==> src/rtl/fetch_decode_queue.sv <==
// Byte-stream 6502 instruction assembler and decoder feeding a DEPTH-entry queue
// with a valid/ready handoff to execute; flush discards everything in flight.

package fetch_decode_queue_pkg;
   typedef enum logic [2:0] {
      IMMEDIATE   = 3'd0,
      ZERO_PAGE   = 3'd1,
      ZERO_PAGE_X = 3'd2,
      ABSOLUTE    = 3'd3,
      ABSOLUTE_X  = 3'd4,
      ABSOLUTE_Y  = 3'd5,
      INDIRECT_X  = 3'd6,
      INDIRECT_Y  = 3'd7
   } addressing_mode_t;

   typedef enum logic [2:0] {
      ALU_BYPASS_A = 3'd0,
      ALU_ADC      = 3'd1,
      ALU_SUB      = 3'd2,
      ALU_AND      = 3'd3,
      ALU_OR       = 3'd4,
      ALU_XOR      = 3'd5,
      ALU_CMP      = 3'd6
   } alu_op_t;

   typedef enum logic [1:0] {
      A_REG  = 2'd0,
      X_REG  = 2'd1,
      Y_REG  = 2'd2,
      SP_REG = 2'd3
   } reg_id_t;

   typedef struct packed {
      logic [7:0]       opcode;
      logic [15:0]      operand;
      logic [1:0]       len;
      addressing_mode_t mode;
      alu_op_t          alu_op;
      reg_id_t          src;
      reg_id_t          dst;
      logic             we_rf;
      logic             we_mem;
      logic             illegal;
   } dec_entry_t;
endpackage

// state  | meaning
// S_OPC  | waiting for an opcode byte
// S_LO   | opcode held, waiting for operand low byte
// S_HI   | opcode and low byte held, waiting for operand high byte
module fetch_decode_queue
   import fetch_decode_queue_pkg::*;
#(
   parameter int DEPTH = 4,
   parameter int CNT_W = $clog2(DEPTH + 1)
) (
   input  logic             clk_i,
   input  logic             rstn_i,
   input  logic             byte_valid_i,
   input  logic [7:0]       byte_i,
   output logic             byte_ready_o,
   input  logic             flush_i,
   output logic             dec_valid_o,
   input  logic             dec_ready_i,
   output logic [7:0]       dec_opcode_o,
   output logic [15:0]      dec_operand_o,
   output logic [1:0]       dec_len_o,
   output addressing_mode_t addressing_mode_o,
   output alu_op_t          alu_op_o,
   output reg_id_t          src_reg_addr_o,
   output reg_id_t          dst_reg_addr_o,
   output logic             we_rf_o,
   output logic             we_mem_o,
   output logic             illegal_o,
   output logic [CNT_W-1:0] count_o
);
   localparam int PTR_W = (DEPTH > 2) ? $clog2(DEPTH) : 1;

   localparam logic [1:0] S_OPC = 2'd0;
   localparam logic [1:0] S_LO  = 2'd1;
   localparam logic [1:0] S_HI  = 2'd2;

   function automatic logic [1:0] f_len(input logic [7:0] op);
      logic [2:0] aaa;
      logic [2:0] bbb;
      aaa = op[7:5];
      bbb = op[4:2];
      f_len = 2'd1;
      case (op[1:0])
         2'b01: f_len = (bbb == 3'b011 || bbb == 3'b110 || bbb == 3'b111) ? 2'd3 : 2'd2;
         2'b10: begin
            if (bbb == 3'b011 || bbb == 3'b111)                       f_len = 2'd3;
            else if (bbb == 3'b000 || bbb == 3'b001 || bbb == 3'b101) f_len = 2'd2;
            else                                                      f_len = 2'd1;
         end
         2'b00: begin
            if (op[4:0] == 5'b10000)                  f_len = 2'd2;
            else if (op == 8'h20)                     f_len = 2'd3;
            else if (bbb == 3'b011 || bbb == 3'b111)  f_len = 2'd3;
            else if (bbb == 3'b001 || bbb == 3'b101)  f_len = 2'd2;
            else if (bbb == 3'b000 && aaa >= 3'b101)  f_len = 2'd2;
            else                                      f_len = 2'd1;
         end
         default: f_len = 2'd1;
      endcase
   endfunction

   function automatic dec_entry_t f_decode(input logic [7:0] op, input logic [15:0] operand,
                                           input logic [1:0] len);
      dec_entry_t e;
      e         = '0;
      e.opcode  = op;
      e.operand = operand;
      e.len     = len;
      e.mode    = IMMEDIATE;
      e.alu_op  = ALU_BYPASS_A;
      e.src     = A_REG;
      e.dst     = A_REG;
      e.illegal = (op[1:0] == 2'b11);
      if (op[1:0] == 2'b01) begin
         e.we_rf = 1'b1;
         case (op[4:2])
            3'b000:  e.mode = INDIRECT_X;
            3'b001:  e.mode = ZERO_PAGE;
            3'b010:  e.mode = IMMEDIATE;
            3'b011:  e.mode = ABSOLUTE;
            3'b100:  e.mode = INDIRECT_Y;
            3'b101:  e.mode = ZERO_PAGE_X;
            3'b110:  e.mode = ABSOLUTE_Y;
            default: e.mode = ABSOLUTE_X;
         endcase
         case (op[7:5])
            3'b000:  e.alu_op = ALU_OR;
            3'b001:  e.alu_op = ALU_AND;
            3'b010:  e.alu_op = ALU_XOR;
            3'b011:  e.alu_op = ALU_ADC;
            3'b100: begin
               e.alu_op = ALU_BYPASS_A;
               e.we_rf  = 1'b0;
               e.we_mem = 1'b1;
            end
            3'b101:  e.alu_op = ALU_BYPASS_A;
            3'b110: begin
               e.alu_op = ALU_CMP;
               e.we_rf  = 1'b0;
            end
            default: e.alu_op = ALU_SUB;
         endcase
      end
      return e;
   endfunction

   function automatic logic [PTR_W-1:0] f_next(input logic [PTR_W-1:0] ptr);
      return (ptr == PTR_W'(DEPTH - 1)) ? '0 : ptr + PTR_W'(1);
   endfunction

   logic [1:0]       r_state;
   logic [7:0]       r_opc;
   logic [7:0]       r_lo;
   logic [1:0]       r_len;
   logic [PTR_W-1:0] r_wr_ptr;
   logic [PTR_W-1:0] r_rd_ptr;
   logic [CNT_W-1:0] r_count;
   dec_entry_t       r_mem [DEPTH];

   logic             w_accept;
   logic [1:0]       w_byte_len;
   logic             w_push;
   logic             w_pop;
   logic             w_dec_valid;
   logic [7:0]       w_push_opc;
   logic [15:0]      w_push_operand;
   logic [1:0]       w_push_len;
   dec_entry_t       w_head;

   // Ready is withheld while full, so a completing byte always finds a free slot.
   assign byte_ready_o = rstn_i && (r_count < CNT_W'(DEPTH)) && !flush_i;
   assign w_accept     = byte_valid_i && byte_ready_o;
   assign w_byte_len   = f_len(byte_i);
   assign w_dec_valid  = (r_count != '0);
   assign w_pop        = w_dec_valid && dec_ready_i && !flush_i;

   always_comb begin
      w_push         = 1'b0;
      w_push_opc     = r_opc;
      w_push_operand = 16'h0000;
      w_push_len     = r_len;
      case (r_state)
         S_OPC: begin
            if (w_accept && w_byte_len == 2'd1) begin
               w_push     = 1'b1;
               w_push_opc = byte_i;
               w_push_len = 2'd1;
            end
         end
         S_LO: begin
            if (w_accept && r_len == 2'd2) begin
               w_push         = 1'b1;
               w_push_operand = {8'h00, byte_i};
            end
         end
         S_HI: begin
            if (w_accept) begin
               w_push         = 1'b1;
               w_push_operand = {byte_i, r_lo};
            end
         end
         default: w_push = 1'b0;
      endcase
   end

   always_ff @(posedge clk_i or negedge rstn_i) begin
      if (!rstn_i) begin
         r_state  <= S_OPC;
         r_opc    <= 8'h00;
         r_lo     <= 8'h00;
         r_len    <= 2'd0;
         r_wr_ptr <= '0;
         r_rd_ptr <= '0;
         r_count  <= '0;
      end else if (flush_i) begin
         r_state  <= S_OPC;
         r_wr_ptr <= '0;
         r_rd_ptr <= '0;
         r_count  <= '0;
      end else begin
         if (w_accept) begin
            case (r_state)
               S_OPC: begin
                  r_opc <= byte_i;
                  r_len <= w_byte_len;
                  if (w_byte_len != 2'd1) r_state <= S_LO;
               end
               S_LO: begin
                  r_lo    <= byte_i;
                  r_state <= (r_len == 2'd3) ? S_HI : S_OPC;
               end
               default: r_state <= S_OPC;
            endcase
         end
         if (w_push) r_wr_ptr <= f_next(r_wr_ptr);
         if (w_pop)  r_rd_ptr <= f_next(r_rd_ptr);
         case ({w_push, w_pop})
            2'b10:   r_count <= r_count + CNT_W'(1);
            2'b01:   r_count <= r_count - CNT_W'(1);
            default: r_count <= r_count;
         endcase
      end
   end

   always_ff @(posedge clk_i) begin
      if (w_push) r_mem[r_wr_ptr] <= f_decode(w_push_opc, w_push_operand, w_push_len);
   end

   assign w_head            = w_dec_valid ? r_mem[r_rd_ptr] : '0;
   assign dec_valid_o       = w_dec_valid;
   assign dec_opcode_o      = w_head.opcode;
   assign dec_operand_o     = w_head.operand;
   assign dec_len_o         = w_head.len;
   assign addressing_mode_o = w_head.mode;
   assign alu_op_o          = w_head.alu_op;
   assign src_reg_addr_o    = w_head.src;
   assign dst_reg_addr_o    = w_head.dst;
   assign we_rf_o           = w_head.we_rf;
   assign we_mem_o          = w_head.we_mem;
   assign illegal_o         = w_head.illegal;
   assign count_o           = r_count;
endmodule
==> config.mk <==
export PLATFORM = asap7
export DESIGN_NAME = fetch_decode_queue
export DESIGN_NICKNAME = d
export VERILOG_FILES = /design/src/rtl/fetch_decode_queue.sv
export SDC_FILE = /design/constraint.sdc
export NUM_CORES = 1
export LEC_CHECK = 0
export ABC_AREA = 1
export ABC_CLOCK_PERIOD_IN_PS = 1480
export BUFFER_PORTS_ARGS = -buffer_cell BUFx2_ASAP7_75t_R
export CORE_MARGIN = 2.5
export CORE_UTILIZATION = 45
export CORNER = TC
export CTS_CLUSTER_DIAMETER = 8
export DETAILED_ROUTE_END_ITERATION = 7
export SLEW_MARGIN = 20
export SYNTH_ARGS = -nofsm -noshare
export SYNTH_HDL_FRONTEND = slang
export SYNTH_SLANG_ARGS = --single-unit
==> constraint.sdc <==
# times in ps, capacitances in fF
create_clock -name clk_i -period 1480 [get_ports clk_i]
set_clock_uncertainty 20 [all_clocks]
set_input_delay 444 -clock clk_i [delete_from_list [all_inputs] [get_ports clk_i]]
set_output_delay 444 -clock clk_i [all_outputs]
set_load 3 [all_outputs]
==> asap7_excerpts/config.mk <==
# From asap7/config.mk (excerpt)
# The design's config.mk overrides what is set with ?=.
export DONT_USE_CELLS          = *x1p*_ASAP7* *xp*_ASAP7*
export DONT_USE_CELLS          += SDF* ICG*
export IO_PLACER_H             ?= M4
export IO_PLACER_V             ?= M5
export MIN_ROUTING_LAYER       ?= M2
export MIN_CLK_ROUTING_LAYER   ?= M4
export MAX_ROUTING_LAYER       ?= M7
==> asap7_excerpts/tech.lef <==
# From asap7/lef/asap7_tech_1x_201209.lef (excerpt)
LAYER M2
  TYPE ROUTING ;
  DIRECTION HORIZONTAL ;
  WIDTH 0.018 ;
  PITCH 0.045 0.036 ;
END M2
LAYER M3
  TYPE ROUTING ;
  DIRECTION VERTICAL ;
  PITCH 0.036 ;
  WIDTH 0.018 ;
END M3
LAYER M4
  TYPE ROUTING ;
  DIRECTION HORIZONTAL ;
  PITCH 0.048 ;
  WIDTH 0.024 ;
END M4
LAYER M5
  TYPE ROUTING ;
  DIRECTION VERTICAL ;
  PITCH 0.048 ;
  WIDTH 0.024 ;
END M5
LAYER M6
  TYPE ROUTING ;
  DIRECTION HORIZONTAL ;
  PITCH 0.064 ;
  WIDTH 0.032 ;
END M6
LAYER M7
  TYPE ROUTING ;
  DIRECTION VERTICAL ;
  PITCH 0.064 ;
  WIDTH 0.032 ;
  TYPE ROUTING ;
  DIRECTION VERTICAL ;
END M7
# From asap7/lef/asap7sc7p5t_28_R_1x_220121a.lef (excerpt)
SITE asap7sc7p5t
  CLASS CORE ;
  SIZE 0.054 BY 0.270 ;
END asap7sc7p5t
==> asap7_excerpts/setRC.tcl <==
# From asap7/setRC.tcl (excerpt)
# kohm/um and fF/um, for estimates until the routed wires are extracted.
set_layer_rc -layer M2 -resistance 4.62311E-02 -capacitance 1.84542E-01
set_layer_rc -layer M3 -resistance 3.63251E-02 -capacitance 1.53955E-01
set_layer_rc -layer M4 -resistance 2.03083E-02 -capacitance 1.89434E-01
set_layer_rc -layer M5 -resistance 1.93005E-02 -capacitance 1.71593E-01
set_layer_rc -layer M6 -resistance 1.18619E-02 -capacitance 1.76146E-01
set_layer_rc -layer M7 -resistance 1.25311E-02 -capacitance 1.47030E-01
set_wire_rc -signal -resistance 3.23151E-02 -capacitance 1.73323E-01
set_wire_rc -clock -resistance 5.13971E-02 -capacitance 1.44549E-01
==> asap7_excerpts/cells.lib <==
/* Excerpt of the cell library that the flow read, with its values unchanged. Cells: for some kinds
   of gate, the type with the most total area after synthesis of the first run. It also covers part
   of the worst setup path after synthesis of the first run. Delay tables are given for some arcs of
   that path. The other tables are samples, cut to their first index points. All files have the
   units and conditions of the first. Other cells, attributes and tables are omitted. */
/* asap7/lib/NLDM/asap7sc7p5t_AO_RVT_TT_nldm_211120.lib.gz */
library (asap7sc7p5t_AO_RVT_TT_nldm_211120) {
  delay_model : table_lookup;
  capacitive_load_unit (1,ff);
  leakage_power_unit : "1pW";
  time_unit : "1ps";
  voltage_unit : "1V";
  nom_temperature : 25;
  nom_voltage : 0.7;
  operating_conditions (PVT_0P7V_25C) {
    process : 1;
    temperature : 25;
    voltage : 0.7;
  }
  power_lut_template (power_template_7x7_x1) {
    variable_1 : input_transition_time;
    variable_2 : total_output_net_capacitance;
  }
  cell (AO21x1_ASAP7_75t_R) {
    area : 0.08748;
    leakage_power () {
      value : 121.333;
    }
    pin (Y) {
      direction : output;
      function : "(A1 * A2) + (B)";
      internal_power () {
        related_pin : "B";
        when : "(!A1 * !A2)";
        rise_power (power_template_7x7_x1) {
          index_1 ("5, 10, 20");
          index_2 ("0.72, 1.44, 2.88");
          values ( \
            "0.101072, 0.105126, 0.108445", \
            "0.096912, 0.100737, 0.104178", \
            "0.092836, 0.0960597, 0.100402" \
          );
        }
      }
    }
    pin (A1) {
      direction : input;
      capacitance : 0.556025;
    }
    pin (A2) {
      direction : input;
      capacitance : 0.57002;
    }
    pin (B) {
      direction : input;
      capacitance : 0.570737;
    }
  }
}
/* asap7/lib/NLDM/asap7sc7p5t_INVBUF_RVT_TT_nldm_220122.lib.gz */
library (asap7sc7p5t_INVBUF_RVT_TT_nldm_211120) {
  lu_table_template (delay_template_7x7_x1) {
    variable_1 : input_net_transition;
    variable_2 : total_output_net_capacitance;
  }
  cell (BUFx2_ASAP7_75t_R) {
    area : 0.0729;
    leakage_power () {
      value : 136.426;
    }
    pin (Y) {
      direction : output;
      function : "A";
    }
    pin (A) {
      direction : input;
      capacitance : 0.534279;
    }
  }
  cell (INVx1_ASAP7_75t_R) {
    area : 0.04374;
    pin (Y) {
      direction : output;
      function : "!A";
      timing () {
        related_pin : "A";
        timing_sense : negative_unate;
        timing_type : combinational;
        cell_rise (delay_template_7x7_x1) {
          index_1 ("5, 10, 20, 40, 80, 160, 320");
          index_2 ("0.72, 1.44, 2.88, 5.76, 11.52, 23.04, 46.08");
          values ( \
            "6.90715, 9.84125, 15.5755, 26.9756, 49.6911, 95.0852, 185.841", \
            "8.69936, 11.6159, 17.3129, 28.738, 51.4415, 96.774, 187.526", \
            "11.5932, 15.2686, 21.1646, 32.4575, 55.0418, 100.506, 191.151", \
            "15.6899, 20.6986, 28.2361, 39.9619, 62.513, 107.798, 198.791", \
            "21.0838, 28.1233, 38.7407, 54.3196, 77.9532, 123.03, 213.516", \
            "28.5652, 38.3047, 53.061, 74.7708, 106.1, 154.007, 243.749", \
            "38.8422, 52.0426, 72.259, 102.852, 146.785, 210.057, 305.864" \
          );
        }
      }
    }
    pin (A) {
      direction : input;
      capacitance : 0.619928;
    }
  }
}
/* asap7/lib/NLDM/asap7sc7p5t_SEQ_RVT_TT_nldm_220123.lib */
library (asap7sc7p5t_SEQ_RVT_TT_nldm_220123) {
  power_lut_template (passive_power_template_7x1) {
    variable_1 : input_transition_time;
  }
  cell (DFFHQNx1_ASAP7_75t_R) {
    area : 0.2916;
    leakage_power () {
      value : 229.737;
    }
    pin (QN) {
      direction : output;
      function : "IQN";
    }
    pin (CLK) {
      direction : input;
      capacitance : 0.474736;
      internal_power () {
        when : "(!D * !QN)";
        fall_power (passive_power_template_7x1) {
          index_1 ("5, 10");
          values ( \
            "0.573837, 0.570405" \
          );
        }
      }
    }
    pin (D) {
      direction : input;
      capacitance : 0.558822;
    }
    ff (IQN,IQNN) {
      clocked_on : "CLK";
      next_state : "!D";
    }
  }
}
/* asap7/lib/NLDM/asap7sc7p5t_SIMPLE_RVT_TT_nldm_211120.lib.gz */
library (asap7sc7p5t_SIMPLE_RVT_TT_nldm_211120) {
  lu_table_template (delay_template_7x7_x1) {
    variable_1 : input_net_transition;
    variable_2 : total_output_net_capacitance;
  }
  cell (AND3x2_ASAP7_75t_R) {
    area : 0.10206;
    pin (Y) {
      direction : output;
      function : "(A * B * C)";
      timing () {
        related_pin : "A";
        timing_sense : positive_unate;
        timing_type : combinational;
        cell_rise (delay_template_7x7_x1) {
          index_1 ("5, 10, 20, 40, 80, 160, 320");
          index_2 ("1.44, 2.88, 5.76, 11.52, 23.04, 46.08, 92.16");
          values ( \
            "26.8962, 31.1326, 38.1513, 50.4674, 73.7092, 119.483, 210.722", \
            "28.2226, 32.5626, 39.611, 51.8235, 75.1165, 120.817, 212.08", \
            "31.0709, 35.2807, 42.2934, 54.6271, 77.883, 123.658, 214.906", \
            "36.7671, 40.9843, 48.0089, 60.3513, 83.6053, 129.39, 220.644", \
            "45.1883, 49.5315, 56.6829, 69.2757, 92.564, 138.364, 229.634", \
            "56.9629, 61.4955, 68.6045, 81.1949, 104.723, 150.466, 242.074", \
            "72.672, 77.6638, 85.2566, 97.9025, 121.205, 167.017, 258.846" \
          );
        }
      }
    }
    pin (A) {
      direction : input;
      capacitance : 0.590458;
    }
    pin (B) {
      direction : input;
      capacitance : 0.550805;
    }
    pin (C) {
      direction : input;
      capacitance : 0.584114;
    }
  }
  cell (NAND2x1_ASAP7_75t_R) {
    area : 0.08748;
    leakage_power () {
      value : 91.2355;
    }
    pin (Y) {
      direction : output;
      function : "(!A) + (!B)";
    }
    pin (A) {
      direction : input;
      capacitance : 0.990183;
    }
    pin (B) {
      direction : input;
      capacitance : 0.990331;
    }
  }
  cell (NOR2x1_ASAP7_75t_R) {
    area : 0.08748;
    leakage_power () {
      value : 82.0628;
    }
    pin (Y) {
      direction : output;
      function : "(!A * !B)";
    }
    pin (A) {
      direction : input;
      capacitance : 1.00136;
    }
    pin (B) {
      direction : input;
      capacitance : 1.01718;
    }
  }
}
=== The excerpt's cells in the synthesized netlist of the first run ===
{| class="wikitable"
|+ Cells by type
! cell !! count !! area of all instances (um^2)
|-
| DFFHQNx1 || 140 || 40.824
|-
| AO21x1 || 264 || 23.095
|-
| NOR2x1 || 161 || 14.084
|-
| BUFx2 || 45 || 3.280
|-
| NAND2x1 || 33 || 2.887
|-
| INVx1 || 45 || 1.968
|-
| AND3x2 || 1 || 0.102
|-
| other types (31) || 247 || 35.765
|-
| all cells || 936 || 122.005
|}

=== Worst setup path after synthesis of the first run, arc by arc ===
Ideal clock, no wire load.

* Path kind: input-to-output
* Input arrival: 444.0 ps

{| class="wikitable"
|+ Arc by arc
! cell !! arc !! edge in and out !! slew at the input (ps) !! fanout !! load capacitance (fF) !! cell delay (ps)
|-
| INVx1 || A->Y || fall->rise || 0.0 || 3 || 1.72 || 9.2
|-
| AND3x2 || A->Y || rise->rise || 16.8 || 2 || 3.59 || 36.1
|}

* Arrival time: 489.3 ps
* Required time: 1016.0 ps
* Slack: 526.7 ps

==> results of run 1 <==
## critical path, stage by stage
cell,delay [ps]
BUFx2,56
AND3x2,44
BUFx2,26
## sequential cells by signal, indices dropped and copies added, names as in the netlist
signal and cells:
r_wr_ptr 2, count_o 3, r_rd_ptr 2, r_state 2
r_opc 8, r_mem 140, r_len 2, r_lo 8
## per-layer routing
metal  vias to the layer above  global-route usage, %
M7                           -                      0
M6                           0                      0
M5                           0                   1.27
M4                          49                   1.80
M3                         310                   12.7
M2                        4324                   16.1
M1                        3161                      -
## power groups by stage
stage / clock network [mW] / logic (mW) / registers (mW)
after detailed placement: 0 / 0.202 / 0.200
after floorplan: 0 / 0.167 / 0.197
final: 0.126 / 0.200 / 0.195
after CTS: 0.127 / 0.203 / 0.195
after global placement: 0 / 0.202 / 0.200
after global routing: 0.131 / 0.212 / 0.196
## layout make-up
type	count	area (um2)
flip-flops and latches	167	51.1
well taps	120	3.50
inverters	51	2.42
multi-input cells	644	61.7
repair buffers	60	4.49
clock buffers	20	4.45
tie cells	31	1.36
clock inverters	11	2.43
fillers	1463	135
## logic make-up (layout without fill, tap and decap cells)
group / count (synthesis) / count (layout)
AOI/OAI and AO/OA: 388 / 388
and+or+nand+nor: 251 / 251
buffers and inverters: 123 / 142
xor gates and xnor gates: 4 / 4
DFF: 167 / 167
adders and majority gates: 1 / 1
other: 2 / 31
## per-stage QoR
| stage | cells | utilization [%] |
|---|---|---|
| 2_1_floorplan | 965 | - |
| 4_1_cts | 1104 | 49.4 |
| 5_1_grt | 1104 | 49.4 |
| 3_5_place_dp | 1073 | 46.8 |
| 3_3_place_gp | 1073 | 46.8 |
| 6_report | 1104 | 49.4 |
## cells in the mapped netlist, drive strengths merged
library cell and number:
AND2 22, AND3 14, AND4 1, AO21 267, AO32 2, AOI21 79, AOI22 1, BUF 72
DFFASRHQN 27, DFFHQN 140, FA 1, INV 51, NAND2 37, NAND3 3, NOR2 167, NOR3 6
OA21 16, OA211 2, OAI21 13, OAI22 8, OR3 1, TIEHI 1, TIELO 1, XNOR2 1
XOR2 3
## final timing paths
check	cells after the start	end	from	slack [ps]
min in group asynchronous	1	r_lo[5]	rstn_i	351
max in group asynchronous	1	r_opc[2]	rstn_i	1048
worst max register to register	8	r_mem[0][7]	count_o[2]	860
worst min-delay path	1	count_o[0]	count_o[0]	43
worst min register to register	1	count_o[0]	count_o[0]	43
worst max-delay path	3	byte_ready_o	rstn_i	431
==> impl_metrics.py, run 1 <==
metrics = {
    "floorplanning": {
        "die_area_um2": 461,
        "die_h_um": 21.5,
        "core_area_um2": 266,
        "io_pins": 57,
        "start_util_pct": 45.9,
        "rows": 60,
        "die_width_um": 21.5,
    },
    "synthesis": {
        "synth_top_area_cell": "DFFHQNx1",
        "ys_top_cells_by_area": "DFFHQNx1 33%, AO21x1 19%, NOR2x1 12%, DFFASRHQNx1 8.4%, AOI21x1 7.6%",
        "yosysTopAreaCellShare_pct": 33.5,
        "synthXorXnorAreaFrac_pct": 0.526,
        "syn_inst": 936,
        "yosys.area_share.simple_pct": 19.1,
        "postSynthAreaPerCell_um2": 0.130,
        "synth_warnings": 1,
        "synth_compound_area_share_pct": 30.8,
        "yosysSeqAreaShare_pct": 41.8,
        "synth_fa_ha_area_share_pct": 0.167,
        "synth_comb_area_leader": "compound AO/OA/AOI/OAI gates",
        "synth_seq_cells": 167,
        "synth_area_um2": 122,
        "synth_cell_types": 38,
    },
    "cts": {
        "h-tree-depth": 4,
        "cts_sinks": 167,
        "holdBufCountCts": 0,
        "clk_transition_reported_paths_ps": 19,
        "clockBufferDepth": 2,
        "root_buffer": "BUFx4",
        "cts_tree": "built",
        "clk_latency_ps": 86,
        "cts-resized-gates": 0,
        "cts_made_buffers": 17,
        "cts_setup_buffers": 0,
    },
    "power": {
        "power.clock.fraction_pct": 24.1,
        "switching_share_pct": 36.1,
        "power.density_mw_per_mm2": 3960,
        "total_power_uw": 520,
        "p_seq_share_pct": 37.4,
        "combPwrFrac_pct": 38.4,
        "ir_drop_mv": 1.41,
        "switching_power_uw": 188,
        "p_int_uw": 332,
        "p_leak_nw": 109,
    },
    "finish": {
        "n_antenna_cell": 0,
        "most-common-layout-cells": "264 x AO21x1, 161 x NOR2x1, 140 x DFFHQNx1",
        "nets": 986,
        "drive_gt1_share_pct": 15.9,
        "final_common_cell": "AO21x1",
        "syn_to_final_growth_pct": 7.68,
        "final_area_um2": 131,
    },
    "global_routing": {
        "grt_pass1_wl_um": 3900,
        "globalRouteOverflowTotal": 0,
        "grt_pass1_vias": 7202,
        "grt_usage_pct": 6.56,
        "grt_max_degree": 73,
    },
    "detailed_routing": {
        "finalWirelength_um": 2500,
        "firstDrtPassIters": 4,
        "vias": 7844,
        "drcViolationCount": 0,
        "ant_nets": 0,
        "dr.first_iter.drc_count": 120,
        "wl_m2_um": 1110,
        "wl_m3_um": 1180,
        "wl_per_cell_um": 2.26,
        "avgViaCountPerCell": 7.11,
        "highest_layer": "M5",
        "wl_m4_um": 163,
    },
    "placed_design": {
        "numPortBuffers": 52,
        "gp_congestion": 0.519,
        "place_area_um2": 124,
        "hpwlAfterDp_um": 1630,
        "place_ws_ps": 431,
    },
    "timing": {
        "timing.final.ws_setup_ps": 431,
        "tightest_slew_ps": 223,
        "hold_violations": 0,
        "slew_headroom_pct": 30.4,
        "post-route-period-util_pct": 70.9,
        "fin_crit_ps": 1049,
        "finalSetupViolations": 0,
        "drv_slew": 0,
        "rsz0062_at_grt": "false",
        "max_freq_mhz": 954,
        "whs_ps": 43.0,
        "finalSetupTns_ps": 0,
    },
    "critical_path": {
        "worstPathMaxFanout": 29,
        "startpoint_type": "input port",
        "end_kind": "output pin",
        "crit_arrival_ps": 585,
        "cp.required_ps": 1016,
        "critPathKind": "input port to output pin",
    },
    "hold_path": {
        "min_path_type": "flop to flop",
    },
    "job": {
        "cap_violations": 0,
    },
    "run_status": {
        "status": "complete, no violations",
    },
}
Power figures use the tool's default switching activity.
==> inputs of run 2 (changes only) <==
--- a/config.mk
+++ b/config.mk
@@ -5,8 +5,8 @@
 export SDC_FILE = /design/constraint.sdc
 export NUM_CORES = 1
 export LEC_CHECK = 0
-export ABC_AREA = 1
-export ABC_CLOCK_PERIOD_IN_PS = 1480
+export ABC_AREA = 0
+export ABC_CLOCK_PERIOD_IN_PS = 1025
 export BUFFER_PORTS_ARGS = -buffer_cell BUFx2_ASAP7_75t_R
 export CORE_MARGIN = 2.5
 export CORE_UTILIZATION = 45
==> constraint.sdc (replaced) <==
# times in ps, capacitances in fF
create_clock -name clk_i -period 1025 [get_ports clk_i]
set_clock_uncertainty 20 [all_clocks]
set_input_delay 307.5 -clock clk_i [delete_from_list [all_inputs] [get_ports clk_i]]
set_output_delay 307.5 -clock clk_i [all_outputs]
set_load 3 [all_outputs]
==> impl_metrics.py, run 2 <==
metrics = {
    "detailed_routing": {
        "finalWirelength_um": 2520,
        "drcViolationCount": 0,
        "avgViaCountPerCell": 7.21,
        "dr.first_iter.drc_count": 229,
        "wl_per_cell_um": 2.22,
        "ant_nets": 0,
        "vias": 8200,
        "firstDrtPassIters": 4,
    },
    "synthesis": {
        "synth_top_area_cell": "DFFHQNx1",
        "postSynthAreaPerCell_um2": 0.127,
        "yosysSeqAreaShare_pct": 41.6,
        "synth_seq_cells": 167,
        "synth_cell_types": 37,
        "ys_top_cells_by_count": "140 x DFFHQNx1, 136 x NAND2x1, 135 x OA21x2",
        "yosysMostFrequentCell": "DFFHQNx1",
        "yosysTopAreaCellShare_pct": 33.3,
        "synth_area_um2": 123,
        "ys_top_cells_by_area": "DFFHQNx1 33%, OA21x2 11%, NAND2x1 9.7%, DFFASRHQNx1 8.3%, OA211x2 7.1%",
        "async_reset_ff_share_pct": 16.2,
        "syn_inst": 965,
        "synth_warnings": 1,
        "synth_top_flop_cell": "DFFHQNx1",
    },
    "critical_path": {
        "startpoint_type": "input port",
        "critPathKind": "input port to output pin",
        "worstPathMaxFanout": 30,
        "crit_arrival_ps": 444,
        "r2r_cells": 8,
        "end_kind": "output pin",
        "cp.required_ps": 698,
        "r2r_setup_slack_ps": 520,
        "regToRegEndpoint": "r_mem[3][17]",
        "reg2reg_from": "r_state[1]",
    },
    "global_routing": {
        "grt_busiest_layer": "M2",
        "grt_pass1_vias": 7029,
        "use_m4_pct": 1.73,
        "grt_max_degree": 103,
        "m3_usage_pct": 12.0,
        "globalRouteOverflowTotal": 0,
        "use_m2_pct": 17.0,
        "grt_usage_pct": 6.56,
        "grt_pass1_wl_um": 3890,
    },
    "timing": {
        "rsz0062_at_grt": "false",
        "finalSetupTns_ps": 0,
        "max_freq_mhz": 1300,
        "finalSetupViolations": 0,
        "fin_crit_ps": 771,
        "slew_headroom_pct": 29.6,
        "post-route-period-util_pct": 75.2,
        "tightest_slew_ps": 225,
        "drv_slew": 0,
        "hold_violations": 0,
        "timing.final.ws_setup_ps": 254,
    },
    "hold_path": {
        "whs_path_depth": 1,
        "min_path_type": "flop to flop",
        "min_from": "r_mem[2][0]",
        "hold-path-endpoint": "r_mem[2][0]",
    },
    "placed_design": {
        "place_ws_ps": 205,
        "place_area_um2": 126,
        "hpwlAfterDp_um": 1660,
        "gp_congestion": 0.545,
        "numPortBuffers": 52,
    },
    "cts": {
        "clockBufferDepth": 2,
        "cts_setup_buffers": 0,
        "clk_transition_reported_paths_ps": 16,
        "holdBufCountCts": 0,
        "clk_latency_ps": 86,
        "cts_tree": "built",
        "cts_made_buffers": 17,
        "cts_sinks": 167,
        "h-tree-depth": 4,
        "cts-resized-gates": 0,
        "root_buffer": "BUFx4",
    },
    "finish": {
        "largest_reg_flops": 140,
        "final_common_cell": "DFFHQNx1",
        "drive_gt1_share_pct": 40.8,
        "nets": 1018,
        "largestRegisters": "r_mem x140, r_lo x8, r_opc x8",
        "n_antenna_cell": 0,
        "most-common-layout-cells": "140 x DFFHQNx1, 136 x NAND2x1, 135 x OA21x2",
        "final_area_um2": 132,
        "regMostFlops": "r_mem",
        "finish.utilization_pct": 49.4,
        "fillCellCount": 1416,
        "syn_to_final_growth_pct": 7.44,
    },
    "run_status": {
        "status": "complete, no violations",
    },
    "power": {
        "ir_drop_mv": 2.37,
        "total_power_uw": 759,
        "p_leak_nw": 127,
        "power.density_mw_per_mm2": 5760,
    },
    "floorplanning": {
        "die_width_um": 21.5,
        "die_area_um2": 463,
        "die_h_um": 21.5,
        "rows": 60,
        "start_util_pct": 46.0,
        "io_pins": 57,
        "core_area_um2": 267,
    },
    "job": {
        "cap_violations": 0,
    },
}
## run 2: changes by cell type in the layout (fill, tap and decap cells not counted), moves of 52 or more
cell,delta
NAND2x1,+103
AOI21x1,-71
INVx1,+59
AO21x1,-188
AND2x2,+52
OA21x2,+119
OA211x2,+73
NOR2x1,-139
## run 2: metrics by stage
step	hold slack (ps)	cells
final	34.0	1137
after detailed placement	33.9	1103
after floorplan	32.1	994
after global routing	35.2	1137
after global placement	33.4	1101
after CTS	33.8	1135
## run 2: critical path: stages
cell    delay, ps
BUFx2          61
AND3x1         38
BUFx2          25
## run 2: per-layer routing
| metal | wire, um | vias up |
|---|---|---|
| M4 | 189 | 44 |
| M5 | 38 | 0 |
| M7 | 0 | - |
| M1 | - | 3249 |
| M3 | 1140 | 344 |
| M2 | 1160 | 4563 |
| M6 | 0 | 0 |
## run 2: worst max path at each step
stage / startpoint / end / slack, ps / cells after the start
2_1_floorplan: flush_i / byte_ready_o / 311 / 3
3_3_place_gp: rstn_i / r_mem[3][8] / 209 / 8
3_5_place_dp: rstn_i / r_mem[3][28] / 205 / 9
4_1_cts: r_rd_ptr[1] / dec_opcode_o[2] / 229 / 5
5_1_grt: rstn_i / byte_ready_o / 244 / 3
6_report: rstn_i / byte_ready_o / 254 / 3
## run 2: cell type report
type | instances | area (um2) | share of cell area [%]
Clock buffer | 22 | 4.33 | 3.28
Clock inverter | 10 | 1.22 | 0.929
Inverter | 103 | 4.51 | 3.42
Multi-Input combinational cell | 619 | 60.6 | 46.0
Sequential cell | 167 | 51.1 | 38.7
Tap cell | 120 | 3.50 | 2.65
Tie cell | 31 | 1.36 | 1.03
Timing Repair Buffer | 65 | 5.28 | 4.00
## run 2: report_power, final
part	switching [mW]	leakage [nW]	internal, mW
logic	0.161	84.4	0.161
clock network	0.0788	7.68	0.0926
registers	0.0230	34.9	0.243
total	0.262	127	0.496
## run 2: cell families (layout without fill, tap and decap cells)
logic type,after synthesis,after routing,share of synthesized area [%]
other,2,31,0.0713
flip-flops,167,167,41.6
AND/OR/NAND/NOR,289,289,20.9
AO/OA/AOI/OAI,322,322,27.4
XOR/XNOR,7,7,0.915
adder cells (fa/ha/maj),1,1,0.166
buffers and inverters,177,200,8.95
==> inputs of run 3 (changes only) <==
--- a/config.mk
+++ b/config.mk
@@ -6,13 +6,14 @@
 export NUM_CORES = 1
 export LEC_CHECK = 0
 export ABC_AREA = 0
-export ABC_CLOCK_PERIOD_IN_PS = 1025
+export ABC_CLOCK_PERIOD_IN_PS = 680
 export BUFFER_PORTS_ARGS = -buffer_cell BUFx2_ASAP7_75t_R
 export CORE_MARGIN = 2.5
 export CORE_UTILIZATION = 45
 export CORNER = TC
 export CTS_CLUSTER_DIAMETER = 8
 export DETAILED_ROUTE_END_ITERATION = 7
+export PLACE_DENSITY = 0.66
 export SLEW_MARGIN = 20
 export SYNTH_ARGS = -nofsm -noshare
 export SYNTH_HDL_FRONTEND = slang
==> constraint.sdc (replaced) <==
# times in ps, capacitances in fF
create_clock -name clk_i -period 680 [get_ports clk_i]
set_clock_uncertainty 20 [all_clocks]
set_input_delay 204 -clock clk_i [delete_from_list [all_inputs] [get_ports clk_i]]
set_output_delay 204 -clock clk_i [all_outputs]
set_load 3 [all_outputs]
==> impl_metrics.py, run 3 (same netlist as run 2, synthesis figures left out) <==
metrics = {
    "finish": {
        "drive_gt1_share_pct": 41.5,
        "finish.utilization_pct": 50.4,
        "n_antenna_cell": 0,
        "nets": 1030,
        "largest_reg_flops": 140,
        "regMostFlops": "r_mem",
        "syn_to_final_growth_pct": 9.54,
        "final_common_cell": "DFFHQNx1",
        "largestRegisters": "r_mem x140, r_lo x8, r_opc x8",
        "most-common-layout-cells": "140 x DFFHQNx1, 136 x NAND2x1, 135 x OA21x2",
        "fin_cells": 1149,
    },
    "floorplanning": {
        "die_h_um": 21.5,
        "core_area_um2": 267,
        "start_util_pct": 46.0,
        "die_width_um": 21.5,
        "die_area_um2": 463,
        "io_pins": 57,
        "rows": 60,
    },
    "critical_path": {
        "critPathKind": "flop to output pin",
        "startpoint_type": "flop",
        "worstPathMaxFanout": 68,
        "crit_arrival_ps": 414,
        "cp.required_ps": 456,
        "end_kind": "output pin",
    },
    "cts": {
        "holdBufCountCts": 0,
        "clk_transition_reported_paths_ps": 18,
        "cts_sinks": 167,
        "root_buffer": "BUFx4",
        "clk_latency_ps": 86,
        "h-tree-depth": 4,
        "cts_setup_buffers": 0,
        "cts_tree": "built",
        "cts-resized-gates": 0,
        "cts_made_buffers": 17,
        "clockBufferDepth": 2,
    },
    "hold_path": {
        "min_path_type": "flop to flop",
    },
    "detailed_routing": {
        "wl_per_cell_um": 2.19,
        "ant_nets": 0,
        "drcViolationCount": 0,
        "wl_m2_um": 1100,
        "vias": 8262,
        "avgViaCountPerCell": 7.19,
        "firstDrtPassIters": 4,
        "finalWirelength_um": 2520,
        "wl_m3_um": 1170,
        "dr.first_iter.drc_count": 295,
        "wl_m4_um": 221,
    },
    "power": {
        "ir_drop_mv": 3.47,
        "power.density_mw_per_mm2": 8730,
        "switching_power_uw": 403,
        "power.clock.fraction_pct": 23.9,
        "p_seq_share_pct": 34.1,
        "switching_share_pct": 34.3,
        "combPwrFrac_pct": 42.0,
        "total_power_mw": 1.17,
        "p_int_uw": 771,
        "p_leak_nw": 131,
    },
    "run_status": {
        "status": "complete, no violations",
    },
    "timing": {
        "finalSetupTns_ps": 0,
        "fin_crit_ps": 638,
        "post-route-period-util_pct": 93.9,
        "hold_violations": 0,
        "tightest_slew_ps": 139,
        "timing.final.ws_setup_ps": 41.6,
        "finalSetupViolations": 0,
        "slew_headroom_pct": 56.6,
        "rsz0062_at_grt": "false",
        "max_freq_mhz": 1570,
        "drv_slew": 0,
    },
    "placed_design": {
        "hpwlAfterDp_um": 1620,
        "gp_congestion": 0.532,
        "numPortBuffers": 52,
        "place_ws_ps": 69.3,
        "dp_cells": 1116,
    },
    "global_routing": {
        "grt_usage_pct": 6.55,
        "grt_pass1_wl_um": 3900,
        "grt_pass1_vias": 7140,
        "globalRouteOverflowTotal": 0,
        "grt_max_degree": 125,
    },
    "job": {
        "cap_violations": 0,
    },
}
run 3: power by group through the flow:
stage | logic, mW | registers (mW) | clock network [mW]
4_1_cts | 0.497 | 0.401 | 0.283
3_3_place_gp | 0.493 | 0.411 | 0
3_5_place_dp | 0.496 | 0.411 | 0
5_1_grt | 0.523 | 0.403 | 0.292
2_1_floorplan | 0.405 | 0.408 | 0
6_report | 0.492 | 0.401 | 0.280
run 3: worst paths after layout:
path                       cells past startpoint          from               end  slack (ps)
max                                            5   r_rd_ptr[0]  dec_operand_o[4]          42
min                                            1  r_mem[0][27]      r_mem[0][27]          35
max reg2reg                                   10    count_o[2]        count_o[2]         237
min reg2reg                                    1  r_mem[0][27]      r_mem[0][27]          35
max in group asynchronous                      2        rstn_i       r_wr_ptr[0]         472
min in group asynchronous                      1        rstn_i        r_state[1]          92
run 3: routing by layer:
layer | track usage [%] | up-vias | part of all wire [%]
M1 | - | 3273 | -
M4 | 1.97 | 47 | 8.8
M5 | 1.04 | 0 | 1.2
M3 | 12.2 | 401 | 46
M7 | 0 | - | 0
M2 | 16.7 | 4541 | 44
M6 | 0 | 0 | 0
run 3: area by class of cell:
| cell class | instances | area (um2) |
|---|---|---|
| fillers | 1356 | 132 |
| well taps | 120 | 3.50 |
| repair buffers | 77 | 6.56 |
| multi-input cells | 619 | 60.6 |
| clock buffers | 22 | 4.77 |
| inverters | 103 | 4.51 |
| flip-flops and latches | 167 | 51.1 |
| clock inverters | 10 | 2.08 |
| tie cells | 31 | 1.36 |
run 3: stage by stage:
step / cell area, um2 / hold slack, ps
finish: 134 / 35.2
floorplan: 124 / 32.1
CTS: 134 / 35.3
global route: 134 / 37.6
detailed placement: 127 / 34.2
global placement: 127 / 33.8
run 3: worst max-delay path: stages (launching register included):
cell and delay, ps:
DFFASRHQNx1 65, BUFx6f 39, BUFx24 55, OA211x2 59, OA21x2 25, BUFx2 24
